## src/rtl/uart_rx.sv

```systemverilog
// ============================================================================
//  Module      : uart_rx
//  Description : 8N1 UART receiver with mid-bit sampling and a small receive FIFO.
//  Revision    : 1.0 - initial release
// ============================================================================
`default_nettype none

module uart_rx #(
    parameter int DIVISOR    = 868,
    parameter int FIFO_DEPTH = 4
) (
    input  logic       clk,
    input  logic       rst_n,
    input  logic       rx,
    input  logic       ready,
    output logic [7:0] data,
    output logic       valid,
    output logic       frame_err,
    output logic       overrun,
    output logic       busy
);

    localparam int          c_AW   = $clog2(FIFO_DEPTH);
    localparam logic [15:0] c_HALF = 16'(DIVISOR / 2 - 1);
    localparam logic [15:0] c_FULL = 16'(DIVISOR - 1);

    localparam logic [2:0] c_IDLE  = 3'd0;
    localparam logic [2:0] c_START = 3'd1;
    localparam logic [2:0] c_DATA  = 3'd2;
    localparam logic [2:0] c_STOP  = 3'd3;
    localparam logic [2:0] c_BREAK = 3'd4;

    logic [1:0]  r_sync;
    logic        w_rxs;
    logic [2:0]  r_state;
    logic [15:0] r_cnt;
    logic [2:0]  r_idx;
    logic [7:0]  r_shift;
    logic        r_frame_err;
    logic        r_overrun;
    logic        w_tick;
    logic        w_push;

    logic [7:0]  r_mem [FIFO_DEPTH];
    logic [c_AW:0] r_wr_ptr;
    logic [c_AW:0] r_rd_ptr;
    logic        w_full;
    logic        w_empty;
    logic        w_pop;
    logic        w_wr_en;

    always_ff @(posedge clk or negedge rst_n) begin
        if (!rst_n) begin
            r_sync <= 2'b11;
        end else begin
            r_sync <= {r_sync[0], rx};
        end
    end

    assign w_rxs  = r_sync[1];
    assign w_tick = (r_cnt == 16'd0);
    assign w_push = (r_state == c_STOP) && w_tick && w_rxs;

    always_ff @(posedge clk or negedge rst_n) begin
        if (!rst_n) begin
            r_state     <= c_IDLE;
            r_cnt       <= 16'd0;
            r_idx       <= 3'd0;
            r_shift     <= 8'd0;
            r_frame_err <= 1'b0;
        end else begin
            r_frame_err <= 1'b0;
            case (r_state)
                c_IDLE: begin
                    if (!w_rxs) begin
                        r_state <= c_START;
                        r_cnt   <= c_HALF;
                    end
                end
                c_START: begin
                    if (!w_tick) begin
                        r_cnt <= r_cnt - 16'd1;
                    end else if (!w_rxs) begin
                        r_state <= c_DATA;
                        r_cnt   <= c_FULL;
                        r_idx   <= 3'd0;
                    end else begin
                        // Start bit vanished by mid-bit: treat as line noise.
                        r_state <= c_IDLE;
                    end
                end
                c_DATA: begin
                    if (!w_tick) begin
                        r_cnt <= r_cnt - 16'd1;
                    end else begin
                        r_shift[r_idx] <= w_rxs;
                        r_cnt          <= c_FULL;
                        if (r_idx == 3'd7) begin
                            r_state <= c_STOP;
                        end else begin
                            r_idx <= r_idx + 3'd1;
                        end
                    end
                end
                c_STOP: begin
                    if (!w_tick) begin
                        r_cnt <= r_cnt - 16'd1;
                    end else if (w_rxs) begin
                        r_state <= c_IDLE;
                    end else begin
                        r_frame_err <= 1'b1;
                        r_state     <= c_BREAK;
                    end
                end
                c_BREAK: begin
                    if (w_rxs) begin
                        r_state <= c_IDLE;
                    end
                end
                default: begin
                    r_state <= c_IDLE;
                end
            endcase
        end
    end

    // Extra pointer MSB distinguishes full from empty when the index bits match.
    assign w_empty = (r_wr_ptr == r_rd_ptr);
    assign w_full  = (r_wr_ptr[c_AW] != r_rd_ptr[c_AW]) &&
                     (r_wr_ptr[c_AW-1:0] == r_rd_ptr[c_AW-1:0]);
    assign w_pop   = !w_empty && ready;
    assign w_wr_en = w_push && (!w_full || w_pop);

    always_ff @(posedge clk or negedge rst_n) begin
        if (!rst_n) begin
            r_wr_ptr  <= '0;
            r_rd_ptr  <= '0;
            r_overrun <= 1'b0;
            for (int i = 0; i < FIFO_DEPTH; i++) begin
                r_mem[i] <= 8'd0;
            end
        end else begin
            r_overrun <= w_push && w_full && !w_pop;
            if (w_wr_en) begin
                r_mem[r_wr_ptr[c_AW-1:0]] <= r_shift;
                r_wr_ptr                  <= r_wr_ptr + 1'b1;
            end
            if (w_pop) begin
                r_rd_ptr <= r_rd_ptr + 1'b1;
            end
        end
    end

    assign data      = r_mem[r_rd_ptr[c_AW-1:0]];
    assign valid     = !w_empty;
    assign frame_err = r_frame_err;
    assign overrun   = r_overrun;
    assign busy      = (r_state != c_IDLE);

endmodule

`default_nettype wire

```

## config.mk

```make
export PLATFORM = ihp-sg13g2
export DESIGN_NAME = uart_rx
export DESIGN_NICKNAME = d
export VERILOG_FILES = /design/src/rtl/uart_rx.sv
export SDC_FILE = /design/constraint.sdc
export NUM_CORES = 1
export LEC_CHECK = 0
export BUFFER_PORTS_ARGS = -buffer_cell sg13g2_buf_2
export CORE_ASPECT_RATIO = 1.25
export CORE_MARGIN = 20
export CORE_UTILIZATION = 35
export CTS_BUF_LIST = sg13g2_buf_4 sg13g2_buf_8 sg13g2_buf_16
export CTS_CLUSTER_DIAMETER = 200
export CTS_CLUSTER_SIZE = 6
export DETAILED_ROUTE_END_ITERATION = 8
export GPL_ROUTABILITY_DRIVEN = 0
export SKIP_LAST_GASP = 1
export SYNTH_ARGS = -nofsm -noshare
export SYNTH_HDL_FRONTEND = slang
export SYNTH_SLANG_ARGS = --single-unit
export TNS_END_PERCENT = 20
```

## constraint.sdc

```tcl
create_clock -name clk -period 2 [get_ports clk]
set_clock_uncertainty 0.15 [all_clocks]
set_input_delay 0.2 -clock clk [delete_from_list [all_inputs] [get_ports clk]]
set_output_delay 0.2 -clock clk [all_outputs]
set_load 0.005 [all_outputs]
```

==> Word-level counts from Yosys, hierarchy flattened <==
Index checks and enable logic that the tools add are counted.
{ "classes": {"n_reduce_logical": 22, "bitwise_logic": 2, "n_addsub": 4, "eq_ne": 18, "n_lt_le_gt_ge": 5, "n_mux": 32} }
{ "ops": {"columns": ["cell", "n"], "rows": [
  ["$mux W16", 5],
  ["$pmux W16 S4", 1],
  ["$mux W3", 11],
  ["$bwmux W32", 1],
  ["$mux W8", 3],
  ["$ne A2 B2 Y1 const B", 9],
  ["$bmux W8 S2", 1],
  ["$demux W8 S2", 1],
  ["$logic_not A16 Y1", 1],
  ["$sub A16 B1 Y16 const B", 1],
  ["$pmux W3 S5", 1],
  ["$add A3 B1 Y3 const B", 3],
  ["$logic_and A1 B1 Y1", 9],
  ["$bwmux W8", 1],
  ["$eq A3 B2 Y1 const B", 2],
  ["$eq A3 B3 Y1 const B", 2],
  ["$ge A3 B3 Y1 const B", 2],
  ["$not A2 Y3", 2],
  ["$pmux W3 S2", 1],
  ["$reduce_and A6 Y1", 1],
  ["$reduce_and A5 Y1", 1],
  ["$lt A3 B4 Y1 const B", 1],
  ["$mux W1", 4],
  ["$reduce_and A4 Y1", 1],
  ["other kinds (16)", 18]
]} }
{ "totals": {"register_bits": 72, "output_inout_bits": 12, "input_bits": 4} }

==> Depth between registers and ports, before layout <==
Gate-level depths: netlist of the first run.
{ "logic_depth": {"depth_word": 6, "mapped_depth": 8, "ltp_nobuf": 5} }

==> Worst setup path after synthesis of the first run <==
Ideal clock, no wire load.
{ "synth_path": {"kind": "reg-to-reg", "start": "register r_cnt[0]", "end": "register r_mem[10] in the netlist's numbering", "stages_incl_launch_ff": 7, "required_ns": 1.728, "slack_ns": 0.357, "arrival_ns": 1.371, "period_less_slack_ns": 1.643, "path_buffers": 1, "cell_sequence": "dfrbpq_1 nor4_2 and4_1 buf_8 nand3_1 nor3_2 mux2_1"} }
{ "synth_between": {"elab_chain_cells": 4} }
{ "synth_lines": {"columns": ["element", "line", "rtl"], "rows": [
  ["start: declaration", "36", "logic [15:0] r_cnt;"],
  ["start signal: assignment", "77", "r_cnt <= c_HALF;"],
  ["start signal: assignment", "82", "r_cnt <= r_cnt - 16'd1;"],
  ["start signal: assignment", "85", "r_cnt <= c_FULL;"],
  ["$logic_not A16 Y1", "61", "assign w_tick = (r_cnt == 16'd0);"],
  ["$logic_and A1 B1 Y1 (2 in series)", "62", "assign w_push = (r_state == c_STOP) && w_tick && w_rxs;"],
  ["$logic_and A1 B1 Y1", "132", "assign w_wr_en = w_push && (!w_full || w_pop);"],
  ["end signal: indexed assignment", "145", "r_mem[r_wr_ptr[c_AW-1:0]] <= r_shift;"],
  ["end: declaration", "44", "logic [7:0] r_mem [FIFO_DEPTH];"]
]} }
Every way passes these cells.
A chain may end at the register's enable or synchronous reset.

==> Final worst setup path of the first run <==
{ "layout_path": {"start": "register r_cnt[0]", "end": "register r_mem[22] in the netlist's numbering"} }
The elaborated chain is that of the path after synthesis.

==> results of run 1 <==
[power groups by stage]
stage | sequential, mW | combinational [mW] | clock (mW)
floorplan | 2.24 | 0.555 | 0
global placement | 2.27 | 0.638 | 0
detailed placement | 2.28 | 0.655 | 0
CTS | 2.26 | 0.659 | 1.72
global route | 2.28 | 0.712 | 1.78
finish | 2.26 | 0.652 | 1.70
[synth_stat cells, drive strengths merged]
master	count	area [um^2]
dfrbpq	72	3530
mux2	41	744
inv	19	103
o21ai	19	172
a21oi	18	163
nand2	16	116
buf	15	136
nor2	15	112
nand3	13	118
nor3	13	132
mux4	8	305
nand2b	6	54.4
nor4	6	109
xnor2	6	87.1
a21o	5	63.5
a22oi	5	54.2
nand4	4	43.5
or2	4	36.3
nand3b	3	38.1
or4	3	43.5
xor2	3	43.5
and2	2	18.1
and4	2	29.0
nor2b	2	18.1
a221oi	1	14.5
[final timing paths]
kind | end | startpoint | depth (start not counted)
min in group asynchronous | r_cnt[2]$_DFFE_PN0P_ | rst_n | 1
worst max-delay path | r_mem[22]$_DFFE_PN0P_ | r_cnt[0]$_DFFE_PN0P_ | 5
worst min-delay path | r_rd_ptr[0]$_DFFE_PN0P_ | ready | 3
max in group asynchronous | r_mem[15]$_DFFE_PN0P_ | rst_n | 3
worst min register to register | r_sync[1]$_DFF_PN1_ | r_sync[0]$_DFF_PN1_ | 0
worst max register to register | r_mem[22]$_DFFE_PN0P_ | r_cnt[0]$_DFFE_PN0P_ | 5
[per-stage QoR]
step                      instance area, um^2  worst slack [ns]  hold slack [ns]  cells  util [%]
after global placement                   6460             0.305           0.0374    324      37.6
after floorplan                          6280             0.357           0.0336    301         -
after CTS                                7260             0.231          0.00489    350      42.3
final                                    7260             0.255          0.00348    350      42.3
after global routing                     7260             0.109          0.00305    350      42.3
after detailed placement                 6460             0.260           0.0342    324      37.6
[what timing repair did]
action                                 in CTS  in global routing
hold buffers                                1                  0
setup buffers                               0                  0
endpoints found under the hold margin       1                  0
[state kept, by name, summed over array words and instances (netlist names)]
| signal | count |
|---|---|
| r_mem | 32 |
| r_cnt | 16 |
| r_shift | 8 |
| r_idx | 3 |
| r_rd_ptr | 3 |
| r_state | 3 |
| r_wr_ptr | 3 |
| r_sync | 2 |
| frame_err | 1 |
| overrun | 1 |
[layer usage]
layer / vias up / track usage (%) / part of all wire [%]
Metal1: 1230 / - / -
Metal2: 1047 / 11.5 / 57
Metal3: 37 / 6.63 / 41
Metal4: 0 / 0 / 1.8
Metal5: - / 0 / 0
[worst max-delay path: cells and delay by family, from the launching register on]
family           cells  cell delay [ns]
AND/OR/NAND/NOR      4             1.01
multiplexers         1             0.22
flip-flops           1             0.24
[area by class of cell]
class | instances | area (um^2)
fill | 1001 | 9900
sequential | 72 | 3530
multi-input combinational | 195 | 2520
clock buffer | 17 | 749
timing repair buffer | 39 | 325
inverter | 19 | 103
clock inverter | 8 | 43.5
[kinds of logic after synthesis]
kind of cell | Yosys count
buffers and inverters | 34
xor gates and xnor gates | 9
muxes | 49
AOI/OAI and AO/OA | 48
DFF | 72
and+or+nand+nor | 89
==> metrics.txt, run 1 <==
complex-gate fraction of the synthesized area under 10%; ant diodes 0; Num CTS Buffers 17; outcome finished with violations; Post-layout nets 348; FF-to-FF setup slack about 0.26 ns; I/O pin cnt 16; share of layout cells above drive strength 1 12.0%; vias in the first global route roughly 2,400; max-cap violations 0; switching power just over 900 uW; Ys Warns 1; Via Count ~2,300; FMAX about 0.57 GHz; power per cell area between 600 and 700 nW/um^2; simple-gate area share of the yosys netlist between 10% and 20%; Metal4 wire length between 150 and 200 um; Cell Area, Synth between 6000 and 7000 um^2; Worst EP required roughly 2.0 ns; largest net degree at the start of global routing 17; Worst-path clk slew about 0.030 ns; most frequent cells in the layout dfrbpq_1 (72), mux2_1 (41), inv_1 (27), buf_1 (20), o21ai_1 (19); Flop pwr share between 40% and 50%; worst skew pair latency 0.30 ns; H-tree lvl count 4; Int Power about 3.7 mW; post-synthesis cell type count 31; Metal2 Wirelength roughly 5.4 mm; Power Total 4.61 mW; actual slew at the worst max-slew pin between 0.4 and 0.5 ns; CTS resizes 0; Tapcell Cnt 0; Critical-path top delay cell nor2_2; Die Wd 160 um; Final Hold Viols 0; violated checks fanout limit; post-synthesis xor/xnor area fraction between 2 and 2.5%; max-fanout violation count 1; Post-route DRC 0; Final setup viols 0; worst min path class in -> reg; clock share of power a little under two fifths; crit path cell chain nor4_2 -> and4_1 -> nand4_1 -> nor2_2 -> mux2_1; most common cell after layout, fill and taps aside dfrbpq_1; largest family of logic cells by synthesized area multiplexers; Slew Limit Fails 0; Initial Util between 30% and 40%; Synth Register Bits between 70 and 80; Root Driver buf_8; Detailed Route WL 9.49 mm; gr usage total under 10%; Die H about 190 um; Die Footprint 30,300 um^2; critical setup path kind reg -> reg; Critical Path Sink Type register; FP Rows 38; CTS tree done; P_leak around 670 nW; Synth Instances 301; crit path DAT 1.77 ns; first-pass GRT wire length approximately 15 mm; vias per cell ~6.6; drt first pass iters 4; syn nets ~310; Setup TNS 0 ns; Routed Antenna Nets 0; IO Port Bufs 15; initial DRC count ~110; worst-path fanout max 8; Detail Placement HPWL a little under 7 mm; Comb pwr share between 10% and 20%; clk buf depth 2; CP Launch Type register; maximum vdd drop ~8 mV; Crit path largest cell delay about 0.31 ns; WL Metal3 roughly 3.9 mm; Max-Slew Margin vs Limit 82.6%; drt wl/cell 27.1 um; Remaining Overflow, GRT 0; multiplexer area fraction after synthesis between 10% and 20%; syn avg cell area roughly 21 um^2; total core area roughly 17,000 um^2; sequential cell area fraction in the yosys report a little under three fifths; Min Clock Period, post-route between 1.5 and 2 ns; RSZ-0062 raised after global routing no; switch share 19.6%; Area Growth Syn to Fin 15.6%; period utilization between 80 and 90%; clk sinks 72; initial antenna violation count 0
Note: power is estimated with default switching activity, not from simulation.
==> inputs of run 2 (changes only) <==
Settings changed: GPL_TIMING_DRIVEN set to 0.
==> metrics.txt, run 2 (synthesis results as in run 1) <==
Via Count around 2,500; violated checks fanout limit; placed cells approximately 340; CP Launch Type register; crit path cell chain buf_1 -> buf_1 -> buf_1 -> mux4_1 -> buf_2; worst skew pair latency 0.29 ns; worst min path class reg -> reg; maximum vdd drop approximately 6.5 mV; Largest regs r_mem (32), r_cnt (16), r_shift (8); Most Frequent Cell on Critical Path buf_1; Post-route DRC 0; Remaining Overflow, GRT 0; Root Driver buf_8; FMAX 0.527 GHz; drt wl/cell roughly 28 um; Crit path largest cell delay 0.35 ns; Detailed Route WL 10.6 mm; FP Rows 38; largest net degree at the start of global routing 17; initial DRC count roughly 100; vias in the first global route 2,593; clk buf depth 2; Sequential cell area between 3000 and 4000 um^2; Worst EP required between 1.5 and 2 ns; Worst-path clk slew approximately 0.03 ns; final core utilization around 44%; Die Wd between 150 and 200 um; Final setup viols 0; Max-Slew Margin vs Limit between 80% and 90%; Final Hold Viols 0; total core area 17,200 um^2; WHS 0.0421 ns; Slew Limit Fails 0; share of layout cells above drive strength 1 between 10% and 20%; first-pass GRT wire length roughly 17 mm; Initial Util about 37%; H-tree lvl count 4; most frequent cells in the layout dfrbpq_1 (72), mux2_1 (41), buf_1 (36), inv_1 (27); vias per cell 6.60; period utilization between 90% and 100%; max-cap violations 0; Tapcell Cnt 0; power per cell area 620 nW/um^2; clk sinks 72; outcome finished with violations; most common cell after layout, fill and taps aside dfrbpq_1; I/O pin cnt 16; footprint of the multi-input gates between 2000 and 3000 um^2; max reg flops 32; Critical-path top delay cell buf_1; Num CTS Buffers 17; non-filler cells, final about 380; gr usage total roughly 5.0%; largest register by flop count r_mem; drt first pass iters 4; IO Port Bufs 15; CTS tree done; Die Footprint between 30,000 and 40,000 um^2; worst-path fanout max 8; Critical Path Sink Type output pin; ant diodes 0; Area Growth Syn to Fin 20.1%; Detail Placement HPWL between 7 and 8 mm; Post-layout nets ~370; RSZ-0062 raised after global routing no; Routed Antenna Nets 0; fill count 983; max-fanout violation count 1; Die H between 150 and 200 um; Min Clock Period, post-route ~1.9 ns; crit path DAT approximately 1.6 ns; actual slew at the worst max-slew pin 0.447 ns; P_leak approximately 660 nW; initial antenna violation count 0; critical setup path kind reg -> out
[run 2: cell types whose count changed in the layout (fill, tap and decap cells not counted)]
cell,previous run,this run
buf_4,0,3
buf_1,20,36
buf_2,18,19
buf_8,1,5
dlygate4sd3_1,1,2
[run 2: layer usage]
layer | vias to the layer above | wire length [um] | global-route usage (%)
Metal1 | 1282 | - | -
Metal2 | 1173 | 6200 | 13.3
Metal3 | 20 | 4330 | 7.31
Metal4 | 0 | 97 | 0
Metal5 | - | 0 | 0
[run 2: final timing paths]
kind,startpoint,end,slack (ns),depth (start not counted)
max,r_rd_ptr[0]$_DFFE_PN0P_,data[5],0.10,5
min,r_sync[0]$_DFF_PN1_,r_sync[1]$_DFF_PN1_,0.04,0
max reg2reg,r_cnt[4]$_DFFE_PN0P_,r_mem[16]$_DFFE_PN0P_,0.11,12
min reg2reg,r_sync[0]$_DFF_PN1_,r_sync[1]$_DFF_PN1_,0.04,0
max in group asynchronous,rst_n,r_mem[2]$_DFFE_PN0P_,0.88,5
min in group asynchronous,rst_n,r_mem[6]$_DFFE_PN0P_,0.24,3
[run 2: cell type report]
class / instances / share of cell area [%]
inverters: 19 / 1.37
plain buffers: 15 / 1.80
clock buffers: 17 / 9.93
repair buffers: 49 / 6.20
clock inverters: 8 / 0.577
multi-input cells: 195 / 33.4
flip-flops and latches: 72 / 46.8
[run 2: power breakdown]
group	internal [mW]	total (mW)	switching [mW]
combinational	0.379	0.738	0.359
clock	1.21	1.69	0.486
sequential	2.15	2.25	0.0952
[run 2: per-stage QoR]
| stage | total power [mW] | instance area, um^2 | worst slack, ns | TNS, ns |
|---|---|---|---|---|
| 2_1_floorplan | 2.79 | 6280 | 0.357 | 0 |
| 3_3_place_gp | 2.93 | 6420 | 0.0524 | 0 |
| 3_5_place_dp | 2.99 | 6590 | -0.291 | -5.99 |
| 4_1_cts | 4.69 | 7530 | -0.0327 | -0.166 |
| 5_1_grt | 4.83 | 7540 | 0.0232 | 0 |
| 6_report | 4.68 | 7540 | 0.104 | 0 |
[run 2: repair_timing]
action                                  CTS  global route
hold buffers                              2             0
pin swaps                                 5             1
endpoints found under the hold margin     2             0
endpoints found under the setup margin   32            35
gates resized for setup                   1             3
setup buffers                             8             1
[run 2: worst max-delay path: cells and delay by family (launching register included)]
family                 cells  cell delay [ns]
buffers and inverters      4             0.77
DFF                        1             0.17
muxes                      1             0.33
